[src/rtl/led_pwm_regs_if.sv]
// rtl/led_pwm_regs_if.sv - local register bus between the AXI4-Lite slave and led_pwm_regs
interface led_pwm_regs_if #(
    parameter int ADDR_W = 13
);
    logic [ADDR_W-1:0] local_addr;
    logic [31:0]       local_wr_data;
    logic              local_wr;
    logic [31:0]       local_rd_data;

    modport master (
        output local_addr,
        output local_wr_data,
        output local_wr,
        input  local_rd_data
    );

    modport slave (
        input  local_addr,
        input  local_wr_data,
        input  local_wr,
        output local_rd_data
    );
endinterface

[src/rtl/led_pwm_regs.sv]
// rtl/led_pwm_regs.sv - LED PWM register bank, prescaler, period counter and wrap interrupt
module led_pwm_regs #(
    parameter int N_CH   = 8,
    parameter int PWM_W  = 16,
    parameter int ADDR_W = 13
) (
    input  logic            axi_clk,
    input  logic            axi_rst,
    led_pwm_regs_if.slave   bus,
    output logic [N_CH-1:0] led_out,
    output logic            irq
);
    localparam int IDX_W = ADDR_W - 2;
    localparam logic [IDX_W-1:0] IDX_CTRL     = IDX_W'(0);
    localparam logic [IDX_W-1:0] IDX_STATUS   = IDX_W'(1);
    localparam logic [IDX_W-1:0] IDX_PRESCALE = IDX_W'(2);
    localparam logic [IDX_W-1:0] IDX_PERIOD   = IDX_W'(3);

    logic             en;
    logic             inv;
    logic             irq_en;
    logic             wrap_sts;
    logic [15:0]      prescale;
    logic [15:0]      pc;
    logic [PWM_W-1:0] period;
    logic [PWM_W-1:0] cnt;
    logic [PWM_W-1:0] duty   [N_CH];
    logic [PWM_W-1:0] shadow [N_CH];

    logic [IDX_W-1:0] word_idx;
    logic [N_CH-1:0]  duty_hit;
    logic             tick;
    logic             cnt_at_top;
    logic             wrap_evt;
    logic             status_clr;
    logic [31:0]      rd_next;
    logic             unused_bits;

    assign unused_bits = ^{bus.local_wr_data, bus.local_addr[1:0]};

    always_comb begin
        word_idx = bus.local_addr[ADDR_W-1:2];
        for (int n = 0; n < N_CH; n++) begin
            duty_hit[n] = (word_idx == IDX_W'(4 + n));
        end
    end

    // A PERIOD written below cnt lets cnt run to all-ones, which is also treated as a wrap.
    always_comb begin
        tick       = en && (pc == prescale);
        cnt_at_top = (cnt == period) || (cnt == {PWM_W{1'b1}});
        wrap_evt   = tick && cnt_at_top;
        status_clr = bus.local_wr && (word_idx == IDX_STATUS) && bus.local_wr_data[0];
    end

    always_comb begin
        rd_next = '0;
        case (word_idx)
            IDX_CTRL:     rd_next = {29'd0, irq_en, inv, en};
            IDX_STATUS:   rd_next = {16'd0, 8'(N_CH), 7'd0, wrap_sts};
            IDX_PRESCALE: rd_next = {16'd0, prescale};
            IDX_PERIOD:   rd_next = 32'(period);
            default:      rd_next = '0;
        endcase
        for (int n = 0; n < N_CH; n++) begin
            if (duty_hit[n]) begin
                rd_next = 32'(duty[n]);
            end
        end
    end

    always_ff @(posedge axi_clk) begin
        if (axi_rst) begin
            en                <= 1'b0;
            inv               <= 1'b0;
            irq_en            <= 1'b0;
            wrap_sts          <= 1'b0;
            prescale          <= '0;
            period            <= PWM_W'(255);
            pc                <= '0;
            cnt               <= '0;
            led_out           <= '0;
            irq               <= 1'b0;
            bus.local_rd_data <= '0;
            for (int n = 0; n < N_CH; n++) begin
                duty[n]   <= '0;
                shadow[n] <= '0;
            end
        end else begin
            bus.local_rd_data <= rd_next;

            if (bus.local_wr) begin
                case (word_idx)
                    IDX_CTRL:     {irq_en, inv, en} <= bus.local_wr_data[2:0];
                    IDX_PRESCALE: prescale          <= bus.local_wr_data[15:0];
                    IDX_PERIOD:   period            <= bus.local_wr_data[PWM_W-1:0];
                    default:      ;
                endcase
            end

            // A wrap on the same cycle as a W1C keeps the sticky bit set.
            if (wrap_evt) begin
                wrap_sts <= 1'b1;
            end else if (status_clr) begin
                wrap_sts <= 1'b0;
            end

            if (!en || tick) begin
                pc <= '0;
            end else begin
                pc <= pc + 16'd1;
            end

            if (!en || wrap_evt) begin
                cnt <= '0;
            end else if (tick) begin
                cnt <= cnt + PWM_W'(1);
            end

            for (int n = 0; n < N_CH; n++) begin
                if (bus.local_wr && duty_hit[n]) begin
                    duty[n] <= bus.local_wr_data[PWM_W-1:0];
                end
                if (!en || wrap_evt) begin
                    shadow[n] <= duty[n];
                end
                led_out[n] <= en ? ((cnt < shadow[n]) ^ inv) : inv;
            end

            irq <= wrap_sts & irq_en;
        end
    end
endmodule
[src/flat_wrapper.sv]
// flat-port wrapper written by rule: the top's interface ports become plain ports
module led_pwm_regs_flat 
#(
    parameter int N_CH   = 8,
    parameter int PWM_W  = 16,
    parameter int ADDR_W = 13
)
  (axi_clk, axi_rst, led_out, irq, bus_local_addr, bus_local_wr_data, bus_local_wr, bus_local_rd_data);
  led_pwm_regs_if #(.ADDR_W(ADDR_W)) bus_i ();
  input  logic axi_clk;
  input  logic axi_rst;
  output logic [N_CH-1:0] led_out;
  output logic irq;
  input wire logic [$bits(bus_i.local_addr)-1:0] bus_local_addr;
  input wire logic [$bits(bus_i.local_wr_data)-1:0] bus_local_wr_data;
  input wire logic [$bits(bus_i.local_wr)-1:0] bus_local_wr;
  output wire logic [$bits(bus_i.local_rd_data)-1:0] bus_local_rd_data;
  assign bus_i.local_addr = bus_local_addr;
  assign bus_i.local_wr_data = bus_local_wr_data;
  assign bus_i.local_wr = bus_local_wr;
  assign bus_local_rd_data = bus_i.local_rd_data;
  led_pwm_regs #(.N_CH(N_CH), .PWM_W(PWM_W), .ADDR_W(ADDR_W)) u_core (.axi_clk(axi_clk), .axi_rst(axi_rst), .bus(bus_i), .led_out(led_out), .irq(irq));
endmodule
[config.mk]
export PLATFORM = ihp-sg13g2
export DESIGN_NAME = led_pwm_regs_flat
export DESIGN_NICKNAME = d
export VERILOG_FILES = /design/src/rtl/led_pwm_regs_if.sv /design/src/rtl/led_pwm_regs.sv /design/src/flat_wrapper.sv
export SDC_FILE = /design/constraint.sdc
export NUM_CORES = 1
export LEC_CHECK = 0
export BUFFER_PORTS_ARGS = -buffer_cell sg13g2_buf_2
export CAP_MARGIN = 0
export CORE_MARGIN = 35
export CORE_UTILIZATION = 55
export CTS_BUF_LIST = sg13g2_buf_16
export CTS_CLUSTER_DIAMETER = 30
export DETAILED_ROUTE_END_ITERATION = 12
export PLACE_DENSITY = 0.78
export SLEW_MARGIN = 20
export SYNTH_ARGS = -nofsm -noshare
export SYNTH_HDL_FRONTEND = slang
export SYNTH_SLANG_ARGS = --single-unit
[constraint.sdc]
create_clock -name axi_clk -period 2 [get_ports axi_clk]
set_clock_uncertainty 0.2 [all_clocks]
set_input_delay 0.2 -clock axi_clk [delete_from_list [all_inputs] [get_ports axi_clk]]
set_output_delay 0.2 -clock axi_clk [all_outputs]
set_load 0.05 [all_outputs]
* Yosys cells after proc, flatten, opt, wreduce, memory -nomap -nowiden
Memories as Yosys holds them, arrays and structs flattened.
Index checks and enable logic that the tools add are counted.
** Operators by class
- Reduce and logical (&&, ||, !) cells :: 24
- Shift-type cells :: 0
- Add/sub/neg operators :: 2
- Multiply operators :: 0
- Mux-type cells :: 64
- Equality and inequality tests :: 14
- Bitwise gates (word level) :: 25
- Divide/modulo/power cells :: 0
- Order comparisons :: 8
** Operator list (number)
- 16-bit 2-to-1 mux :: 24
- 16-bit less-than comparator :: 8
- 16-bit one-hot mux with 4 select lines :: 1
- 11-bit by 3-bit equality test with 1-bit output (second input constant) :: 4
- 11-bit by 4-bit equality test with 1-bit output (second input constant) :: 4
- 1-bit 2-to-1 mux :: 39
- 16-bit by 1-bit adder with 16-bit output (second input constant) :: 2
- 16-bit equality test :: 2
- 11-bit by 2-bit equality test with 1-bit output (second input constant) :: 2
- 16-bit equality test (second input constant) :: 1
- 1-bit bitwise OR :: 16
- 1-bit logical AND :: 12
- 11-bit by 1-bit equality test with 1-bit output (second input constant) :: 1
- 11-bit logical NOT :: 1
- 9-bit OR reduction :: 1
- 1-bit bitwise XOR :: 8
- 2-bit AND reduction :: 3
- 2-bit OR reduction :: 2
- 1-bit logical OR :: 3
- 2-bit nonzero test :: 1
- 1-bit bitwise AND :: 1
- 1-bit logical NOT :: 1
** Storage, ports and cells
- Word-level logic and storage cells :: 151
- Bits in latches :: 0
- Output and inout bits :: 41
- Memory bits (read-only) :: 0
- Register bits after elaboration :: 109
- Bits of input ports :: 48
- Memories :: 2
- Memory bits (writable) :: 256
** Memories
- u_core.duty :: depth 8, width 16, rd ports 8, clocked after Yosys merged registers in 0, write ports 8, line led_pwm_regs.sv:27 : logic [PWM_W-1:0] duty [N_CH];
- u_core.shadow :: depth 8, width 16, rd ports 8, clocked after Yosys merged registers in 0, write ports 8, line led_pwm_regs.sv:28 : logic [PWM_W-1:0] shadow [N_CH];

* Longest topological paths before layout
Gate-level depths: netlist of the first run.
- Depth in word-level cells :: 10
- Depth in mapped cells :: 16
- Mapped depth without buffers :: 10

* Least setup slack after synthesis of the first run
No wires, ideal clock.
- Path kind :: register to register
- Start point :: register u_core.pc[12]
- End point :: memory u_core.shadow[5][14] (netlist: u_core.shadow[0][94])
- Data required time :: 1.684 ns
- Cell stages (with the launch flop) :: 16
- Slack :: -0.142 ns
- Period minus slack after synthesis :: 2.142 ns
- Library setup time :: 0.116 ns
- Arrival :: 1.826 ns
- Path buffers :: 5
- Cells stage by stage :: dfrbpq_1 > buf_8 > xor2_1 > nor4_2 > nand3_1 > nor4_2 > and4_1 > buf_2 > and3_2 > buf_8 > a22oi_1 > a21oi_2 > buf_16 > buf_16 > a22oi_1 > inv_1
** RTL lines
- from (decl) :: line led_pwm_regs.sv:24 : logic [15:0] pc;
- from (signal assigned) :: line led_pwm_regs.sv:111 : pc <= pc + 16'd1;
- to (decl) :: line led_pwm_regs.sv:28

* Worst setup path after layout of the first run
- Start point :: register u_core.cnt[1]
- End point :: register u_core.led_out[7]
** On the way
- Longest elaborated chain between the ends :: 3
** RTL lines
- from (decl) :: line led_pwm_regs.sv:26 : logic [PWM_W-1:0] cnt;
- from (signal assigned) :: line led_pwm_regs.sv:117 : cnt <= cnt + PWM_W'(1);
- 16-bit less-than comparator :: line led_pwm_regs.sv:127 : led_out[n] <= en ? ((cnt < shadow[n]) ^ inv) : inv;
- 1-bit bitwise XOR :: line led_pwm_regs.sv:127
- 1-bit 2-to-1 mux :: line led_pwm_regs.sv:127
- to (signal, indexed assignment) :: line led_pwm_regs.sv:127
- to (decl) :: line led_pwm_regs.sv:10 : output logic [N_CH-1:0] led_out,
Every way passes these cells.
A chain may end at the register's enable or synchronous reset.

==> metrics.txt, run 1 <==
Ant. Diodes 0; pwr/cell area 485.0 mW/mm^2; latest clock arrival within the worst-skew pair 0.33 ns; Worst Path Required 2.00 ns; Worst Path Arrival 2.35 ns; number of global-route vias before repair 16500; Nets 2748; Yosys warning count 1; Metal3 Use GR 17.78%; CTS Buf Count 106; VDD IR-drop max 7.925 mV; largest net degree at the start of global routing 17; WL final 92.73 mm; area occupied by multi-input gates 0.01295 sq mm; Rows 64; worst hold path type in -> reg; via count 17890; post-synthesis cell count 2030; RSZ-0062 raised after global routing yes; top cells by count, synth 349 x dfrbpq_1, 250 x nand2_1, 217 x a22oi_1; Post-Syn Area 0.03321 sq mm; Die W 315.7 um; Slew @ Worst Pin 0.4201 ns; pins over their fanout limit 1; MaxCap Viol Count 0; maximum clock rate 426.0 MHz; minimum clock period after layout 2.347 ns; post-DP HPWL 63.07 mm; Crit. End Element flip-flop; final core utilization 74.76%; Initial DRC Count 1733; Placed Area 0.03689 sq mm; fin crit share 117.4%; Synth cell types 36; share of layout cells above drive strength 1 13.65%; Worst slew margin 83.25%; routing usage on Metal4 1.137%; final antenna-violating net count 0; Inst Count DP 2543; Metal2 Use GR 28.11%; I/O Buffers 54; Critical Path Start Type flip-flop; All-Layer GR Usage 11.50%; remaining global-route overflow 0; Longest Clk Path Bufs 3; Root Driver buf_16; Final setup viols 152; GPL Wtd Cong 0.5127; top-count cell post-synth dfrbpq_1; Setup CP Type reg -> reg; total power 21.52 mW; Core Footprint 0.05934 sq mm; final worst slack -0.3474 ns; H-tree lvl count 4; busiest grt layer Metal2; filler instances 2216; DRC 0; die area 0.09968 sq mm; run status complete, but fails checks; starting density of the core 55.96%; Hold Vio Cnt, Final 0; Mean Syn Cell Area 16.36 sq um; synth top area cells dfrbpq_1 51%, a22oi_1 7.1%, nand2_1 5.5%; failing checks max-fanout violations, negative setup slack; Synth top area share 51.50%; P_leak 1362 nW; predominant post-synthesis flop cell dfrbpq_1; Final Cell Area 0.04436 sq mm; first-pass GRT wire length 130.3 mm; Tap Cells 0; die height 315.7 um; total negative setup slack -30.35 ns; post-DR wirelength/cell 33.48 um; Clock Pin Slew Worst Setup and Hold Paths 0.02 ns; synthesis-to-finish area growth 33.60%; post-synthesis register bit count 349; CTS Sinks 349; TritonCTS clock tree built; Worst Path Max Fanout 6; Register Area 0.01711 sq mm; final max-slew violation count 0; initial antenna violation count 0; I/O pins 89; Via density 6.459; register area share after synthesis 51.50%; Pre-antenna DRT Iters 5; top cell type by total area after synthesis dfrbpq_1; Final Non-Filler Cells 2770
cell type report:
cell class / count / share of cell area (%)
Sequential cell: 349 / 38.56
Multi-Input combinational cell: 1292 / 29.18
Clock inverter: 64 / 1.084
Tie cell: 365 / 5.971
Inverter: 188 / 2.311
Timing Repair Buffer: 398 / 11.23
Clock buffer: 114 / 11.66
final timing paths:
path,start,depth (start not counted),endpoint,slack (ns)
setup / recovery,u_core.cnt[1],15,u_core.led_out[7],-0.35
hold / removal,axi_rst,4,u_core.duty[0][47],0.07
setup reg to reg,u_core.cnt[1],15,u_core.led_out[7],-0.35
hold reg to reg,u_core.shadow[0][16],2,u_core.shadow[0][16],0.11
logic make-up after synthesis:
family,synth area share [%]
buffers and inverters,10.17
multiplexers,2.459
flip-flops,51.50
AO/OA/AOI/OAI,14.56
XOR/XNOR,3.017
other,0.04372
AND/OR/NAND/NOR,18.25
sequential cells by signal, indices dropped and copies added (netlist names):
signal and flops:
u_core.prescale 16, u_core.pc 16, u_core.cnt 16, u_core.bus.local_rd_data 16
u_core.irq 1, u_core.led_out 8, u_core.wrap_sts 1, u_core.irq_en 1
u_core.duty 128, u_core.period 16, u_core.shadow 128, u_core.en 1
u_core.inv 1
power breakdown:
group	internal [mW]	switching [mW]
registers	9.44	0.000709
logic	0.149	0.261
clock network	8.42	3.25
total	18.0	3.51
what timing repair did:
| item | in CTS | in global routing |
|---|---|---|
| pin swaps | 41 | 67 |
| gates cloned | 0 | 0 |
| endpoints found under the setup margin | 152 | 157 |
| hold endpoints to repair | 50 | 0 |
| gates resized for setup | 80 | 52 |
| setup buffers | 15 | 23 |
| hold buffers | 18 | 0 |
per-stage QoR:
step	setup WS (ns)	hold WS, ns
after floorplan	-0.1341	0.06487
after global placement	-0.1256	0.08934
after detailed placement	-0.2338	0.09598
after CTS	-0.1635	0.03277
after global routing	-0.4606	0.07367
final	-0.3474	0.07411
placed cells by master, fill, tap and decap left out, drive strengths merged, types with 22 or more instances in the layout:
cell type,synthesis,final
nor2b,95,95
xnor2,48,48
a21oi,95,95
nand4,29,29
a22oi,217,217
nand2b,122,122
mux2,45,45
nor2,72,72
nor4,22,22
dfrbpq,349,349
buf,199,494
tiehi,1,349
o21ai,125,125
a221oi,26,26
nand2,250,250
inv,188,252
and2,42,42
metal layers:
layer / wire length (um) / up-vias / part of all wire [%]
Metal4: 10200 / 51 / 11
Metal5: 360 / - / 0.39
Metal1: - / 8157 / -
Metal2: 43210 / 8292 / 47
Metal3: 38960 / 1392 / 42
worst max-delay path: stages, from the launching register on:
cell and delay (ns):
dfrbpq_2 0.20, buf_8 0.09, buf_16 0.08, buf_16 0.06
nand2b_1 0.08, a221oi_1 0.24, buf_2 0.18, o21ai_1 0.12
a21o_1 0.16, nand3_1 0.04, a221oi_1 0.08, buf_2 0.11
o21ai_1 0.13, a21oi_2 0.07, o21ai_1 0.18, mux2_1 0.20
No activity file was read; power rests on OpenSTA's default activity.
==> run 2, diff against run 1 <==
CAP_MARGIN = unset   (was 0)
PLACE_DENSITY = 0.75   (was 0.78)
clock period = 2.9 ns   (was 2 ns; I/O delays follow)
==> run 2 against run 1 <==
The flow finishes with violations (max-fanout violations); via count is 10% lower; hold slack better by 0.022 ns; critical path depth is 2 lower; wire length is 14% lower; non-clock buffer count is 127 lower; sequential share of layout area is 2.7 points higher; first-iteration DRC count is 33% lower; global-route usage is 1.2 points lower; clock power is 32% lower; maximum frequency is 11% lower.
==> metrics.txt, run 2 (synthesis results as in run 1) <==
fin crit share 91.04% (-26 points); die height 315.7 um (unchanged); H-tree lvl count 4 (unchanged); share of layout cells above drive strength 1 9.033% (-4.6 points); Pre-antenna DRT Iters 5 (unchanged); final antenna-violating net count 0 (unchanged); hold slack 0.09651 ns (+0.02240 ns); MaxCap Viol Count 0 (unchanged); initial antenna violation count 0 (unchanged); Metal3 Use GR 16.86% (-0.92 points); WL final 79.80 mm (-14%); Worst Path Max Fanout 8 (+2); RSZ-0062 raised after global routing no; number of global-route vias before repair 15240 (-7.6%); Die W 315.7 um (unchanged); worst hold path type reg -> reg; Root Driver buf_16; first-pass GRT wire length 117.2 mm (-10%); filler instances 2630 (+19%); Crit. End Element flip-flop; slowest stage delay, CP 0.27 ns (+0.03 ns); CP cell instances xor2_1, nor4_2, nand3_1, nor4_2, buf_1, and4_1, and3_2, a22oi_1, a21oi_2, buf_1, buf_2, a22oi_1, inv_1; GPL Wtd Cong 0.5293 (+3.2%); Worst slew margin 81.32% (-1.9 points); Critical Path Start Type flip-flop; CTS Sinks 349 (unchanged); via count 16050 (-10%); latest clock arrival within the worst-skew pair 0.32 ns (about the same); minimum clock period after layout 2.640 ns (+0.2927 ns); Crit-path slowest cell dfrbpq_1; post-cts resize count 0 (-100%); Setup CP Type reg -> reg; I/O pins 89 (unchanged); Hold Vio Cnt, Final 0 (unchanged); total negative setup slack 0 ns (+30.35 ns); routing usage on Metal4 0.7734% (-0.36 points); I/O Buffers 54 (unchanged); die area 0.09968 sq mm (unchanged); VDD IR-drop max 15.65 mV (+98%); Rows 64 (unchanged); Initial DRC Count 1154 (-33%); CTS Buf Count 109 (+2.8%); final worst slack 0.2599 ns (+0.6073 ns); busiest grt layer Metal2; All-Layer GR Usage 10.31% (-1.2 points); Clock Pin Slew Worst Setup and Hold Paths 0.02 ns (about the same); maximum clock rate 378.8 MHz (-11%); commonest non-fill, non-tap cells in the layout 349 x dfrbpq_1, 349 x tiehi, 250 x nand2_1; failing checks max-fanout violations; post-place setup slack 0.3033 ns (+0.5371 ns); DRC 0 (unchanged); Slew @ Worst Pin 0.4684 ns (+0.04830 ns); post-DP HPWL 60.71 mm (-3.7%); final max-slew violation count 0 (unchanged); synthesis-to-finish area growth 24.82%; total power 14.70 mW (-32%); Metal2 Use GR 24.39% (-3.7 points); Worst Path Required 2.89 ns (+0.89 ns); Ant. Diodes 0 (unchanged); Worst Path Arrival 2.63 ns (+0.28 ns); starting density of the core 55.96% (unchanged); Via density 6.067 (-6.1%); Top Registers u_core.duty x128, u_core.shadow x128; pins over their fanout limit 1 (unchanged); TritonCTS clock tree built; Nets 2624 (-4.5%); largest net degree at the start of global routing 17 (unchanged); Longest Clk Path Bufs 3 (unchanged); run status complete, but fails checks; Final setup viols 0 (-100%); P_leak 1427 nW (+4.8%); post-DR wirelength/cell 30.16 um (-9.9%); Core Footprint 0.05934 sq mm (unchanged); remaining global-route overflow 0 (unchanged); Tap Cells 0 (unchanged); pwr/cell area 354.7 mW/mm^2 (-27%)
==> run 2: cell types whose count changed in the layout (fill, tap and decap cells not counted), sizes merged <==
cell / change
buf: -129
inv: +4
dlygate4sd3: +1
==> run 2: cell type report <==
cell class / count / area [sq um] / share of cell area, %
multi-input cells: 1292 / 12720 / 30.69
tie cells: 365 / 2649 / 6.391
flip-flops and latches: 349 / 17100 / 41.25
inverters: 188 / 1023 / 2.469
repair buffers: 271 / 2313 / 5.581
clock buffers: 113 / 5126 / 12.37
clock inverters: 68 / 522.5 / 1.261
==> run 2: path summary, 6_finish.rpt <==
path                        startpoint              endpoint  slack, ns  depth (start not counted)
setup / recovery   u_core.prescale[12]  u_core.shadow[0][74]       0.26                         13
hold / removal    u_core.shadow[0][63]  u_core.shadow[0][63]        0.1                          2
setup reg to reg   u_core.prescale[12]  u_core.shadow[0][74]       0.26                         13
hold reg to reg   u_core.shadow[0][63]  u_core.shadow[0][63]        0.1                          2
==> run 2: critical path: cells and delay by family, from the launching register on <==
family / cells / cell delay, ns
flip-flops: 1 / 0.27
buffers and inverters: 4 / 0.65
XOR/XNOR: 1 / 0.13
AND/OR/NAND/NOR: 5 / 0.82
AO/OA/AOI/OAI: 3 / 0.44
==> run 2: what timing repair did <==
| action | in CTS | in global routing |
|---|---|---|
| hold buffers | 19 | 0 |
| setup buffers | 0 | 0 |
| endpoints found under the setup margin | 0 | 0 |
| endpoints found under the hold margin | 45 | 0 |
==> run 2: through the flow <==
stage	instance area (sq um)	util [%]	instances
finish	41450	69.85	2646
global route	41450	69.85	2646
CTS	41450	69.85	2646
detailed placement	35490	59.81	2446
global placement	35490	59.81	2446
floorplan	35840	-	2393
==> run 2: metal layers <==
metal / vias up / wire (um) / share of wire [%]
Metal5: - / 156 / 0.20
Metal4: 24 / 5596 / 7.0
Metal3: 848 / 35880 / 45
Metal2: 7283 / 38160 / 48
Metal1: 7898 / - / -
==> run 2: power breakdown <==
part	internal, mW	switching (mW)	total [mW]
clock network	5.77	2.20	7.97
logic	0.0564	0.161	0.217
registers	6.51	0.000499	6.51
==> run 3, diff against run 2 <==
GPL_TIMING_DRIVEN = 0   (was unset)
MAX_ROUTING_LAYER = Metal4   (was unset)
==> run 3 against run 2 <==
The flow still finishes with violations (max-fanout violations); clock power rose by 14%; via count rose by 12%; setup slack got worse by 0.14 ns.
==> metrics.txt, run 3 (synthesis results as in run 1) <==
run status complete, but fails checks; failing checks max-fanout violations; Die W 315.7 um (unchanged); Final Non-Filler Cells 2787 (+5.3%); first-pass GRT wire length 137.4 mm (+17%); starting density of the core 55.96% (unchanged); Initial DRC Count 2057 (+78%); Pre-antenna DRT Iters 5 (unchanged); synthesis-to-finish area growth 32.81%; Comb pwr share 1.9% (+0.4 points); Longest Clk Path Bufs 3 (unchanged); maximum clock rate 359.4 MHz (-5.1%); Nets 2749 (+4.8%); Hold Vio Cnt, Final 0 (unchanged); P_leak 1319 nW (-7.5%); Via density 6.452 (+6.3%); Final setup viols 0 (unchanged); switching share of power 16.74% (+0.66 points); pwr/cell area 360.8 mW/mm^2 (+1.7%); TritonCTS clock tree built; hold path cells 3 (+1); Worst slew margin 83.24% (+1.9 points); I/O pins 89 (unchanged); Crit. End Element flip-flop; Inst Count DP 2561 (+4.7%); Worst Path Required 2.91 ns (+0.02 ns); GPL Wtd Cong 0.7389 (+40%); minimum clock period after layout 2.783 ns (+0.1426 ns); die height 315.7 um (unchanged); remaining global-route overflow 0 (unchanged); via count 17980 (+12%); total power 15.91 mW (+8.3%); total negative setup slack 0 ns (unchanged); Top Registers u_core.duty x128, u_core.shadow x128; highest metal used Metal4; WL final 98.00 mm (+23%); worst-case reg-to-reg path depth 18 (+5); VDD IR-drop max 5.331 mV (-66%); post-DP HPWL 77.81 mm (+28%); initial antenna violation count 0 (unchanged); Worst Path Arrival 2.80 ns (+0.17 ns); Setup CP Type reg -> reg; post-place setup slack -1.007 ns (-1.310 ns); die area 0.09968 sq mm (unchanged); final max-slew violation count 0 (unchanged); final antenna-violating net count 0 (unchanged); H-tree lvl count 4 (unchanged); Ant. Diodes 0 (unchanged); WL Metal4 13.44 mm (+140%); MaxCap Viol Count 0 (unchanged); CTS Sinks 349 (unchanged); commonest non-fill, non-tap cell in the layout tiehi; Core Footprint 0.05934 sq mm (unchanged); Clock Pin Slew Worst Setup and Hold Paths 0.02 ns (about the same); P_sw 2.664 mW (+13%); DRC 0 (unchanged); fin crit share 95.95% (+4.9 points); RSZ-0062 raised after global routing no; Worst Path Max Fanout 8 (unchanged); CTS Buf Count 118 (+8.3%); Metal2 Wirelength 43.51 mm (+14%); routed wl Metal3 41.05 mm (+14%); All-Layer GR Usage 17.39% (+7.1 points); clock network power share 57.2% (+3.0 points); Seq pwr share 40.9% (-3.4 points); Tap Cells 0 (unchanged); Root Driver buf_16; Slew @ Worst Pin 0.4202 ns (-0.04819 ns); number of global-route vias before repair 16360 (+7.3%); hold slack 0.05887 ns (-0.03764 ns); FF-to-FF setup slack 0.12 ns (-0.14 ns); Internal 13.25 mW (+7.4%); Rows 64 (unchanged); largest net degree at the start of global routing 17 (unchanged); pins over their fanout limit 1 (unchanged); post-DR wirelength/cell 35.16 um (+17%); I/O Buffers 39 (-28%); share of layout cells above drive strength 1 11.05% (+2.0 points); Critical Path Start Type flip-flop; final worst slack 0.1173 ns (-0.1426 ns); worst hold path type in -> reg; commonest non-fill, non-tap cells in the layout 349 x tiehi, 346 x dfrbpq_1, 261 x buf_1; latest clock arrival within the worst-skew pair 0.34 ns (+0.02 ns)
## run 3: per-stage QoR
| step | instance area (sq um) | util, % |
|---|---|---|
| 5_1_grt | 44100 | 74.32 |
| 3_3_place_gp | 36200 | 61.00 |
| 4_1_cts | 44010 | 74.17 |
| 3_5_place_dp | 37130 | 62.58 |
| 6_report | 44100 | 74.32 |
| 2_1_floorplan | 35840 | - |
## run 3: path summary, 6_finish.rpt
kind                        startpoint              endpoint
setup / recovery   u_core.prescale[13]  u_core.shadow[0][89]
hold / removal    bus_local_wr_data[7]   u_core.duty[0][119]
setup reg to reg   u_core.prescale[13]  u_core.shadow[0][89]
hold reg to reg   u_core.shadow[0][64]  u_core.shadow[0][64]
## run 3: final cells by class
type	count	area, sq um
flip-flops and latches	349	17100
plain buffers	199	2353
fillers	2477	15240
multi-input cells	1292	12730
clock inverters	76	627.8
repair buffers	188	1724
clock buffers	130	5897
tie cells	365	2649
inverters	188	1023
## run 3: critical path, stage by stage (launching register included)
cell and delay, ns:
dfrbpq_2 0.20, xor2_1 0.15, nor4_2 0.20, nand3_1 0.13, nor4_2 0.16, buf_8 0.13
and4_1 0.16, buf_2 0.09, and3_2 0.15, buf_8 0.08, a22oi_1 0.08, buf_4 0.11
a21oi_2 0.13, buf_16 0.12, buf_8 0.12, buf_16 0.10, buf_2 0.15, a22oi_1 0.12
inv_1 0.05
## run 3: repair_timing
item	in CTS	in global routing
hold endpoints to repair	25	0
hold buffers	15	0
pin swaps	4	5
setup buffers	3	2
setup endpoints to repair	144	101
gates resized for setup	25	17
## run 3: power groups by stage
stage	Combinational, mW	Clock, mW	Sequential [mW]
2_1_floorplan	0.173	0	6.56
3_3_place_gp	0.228	0	6.56
3_5_place_dp	0.261	0	6.56
4_1_cts	0.274	9.07	6.51
5_1_grt	0.314	9.31	6.51
6_report	0.295	9.11	6.51
## run 3: layer usage
metal | track usage (%) | up-vias
Metal5 | - | -
Metal2 | 30.88 | 8257
Metal4 | 1.906 | 0
Metal3 | 18.99 | 1524
Metal1 | - | 8200
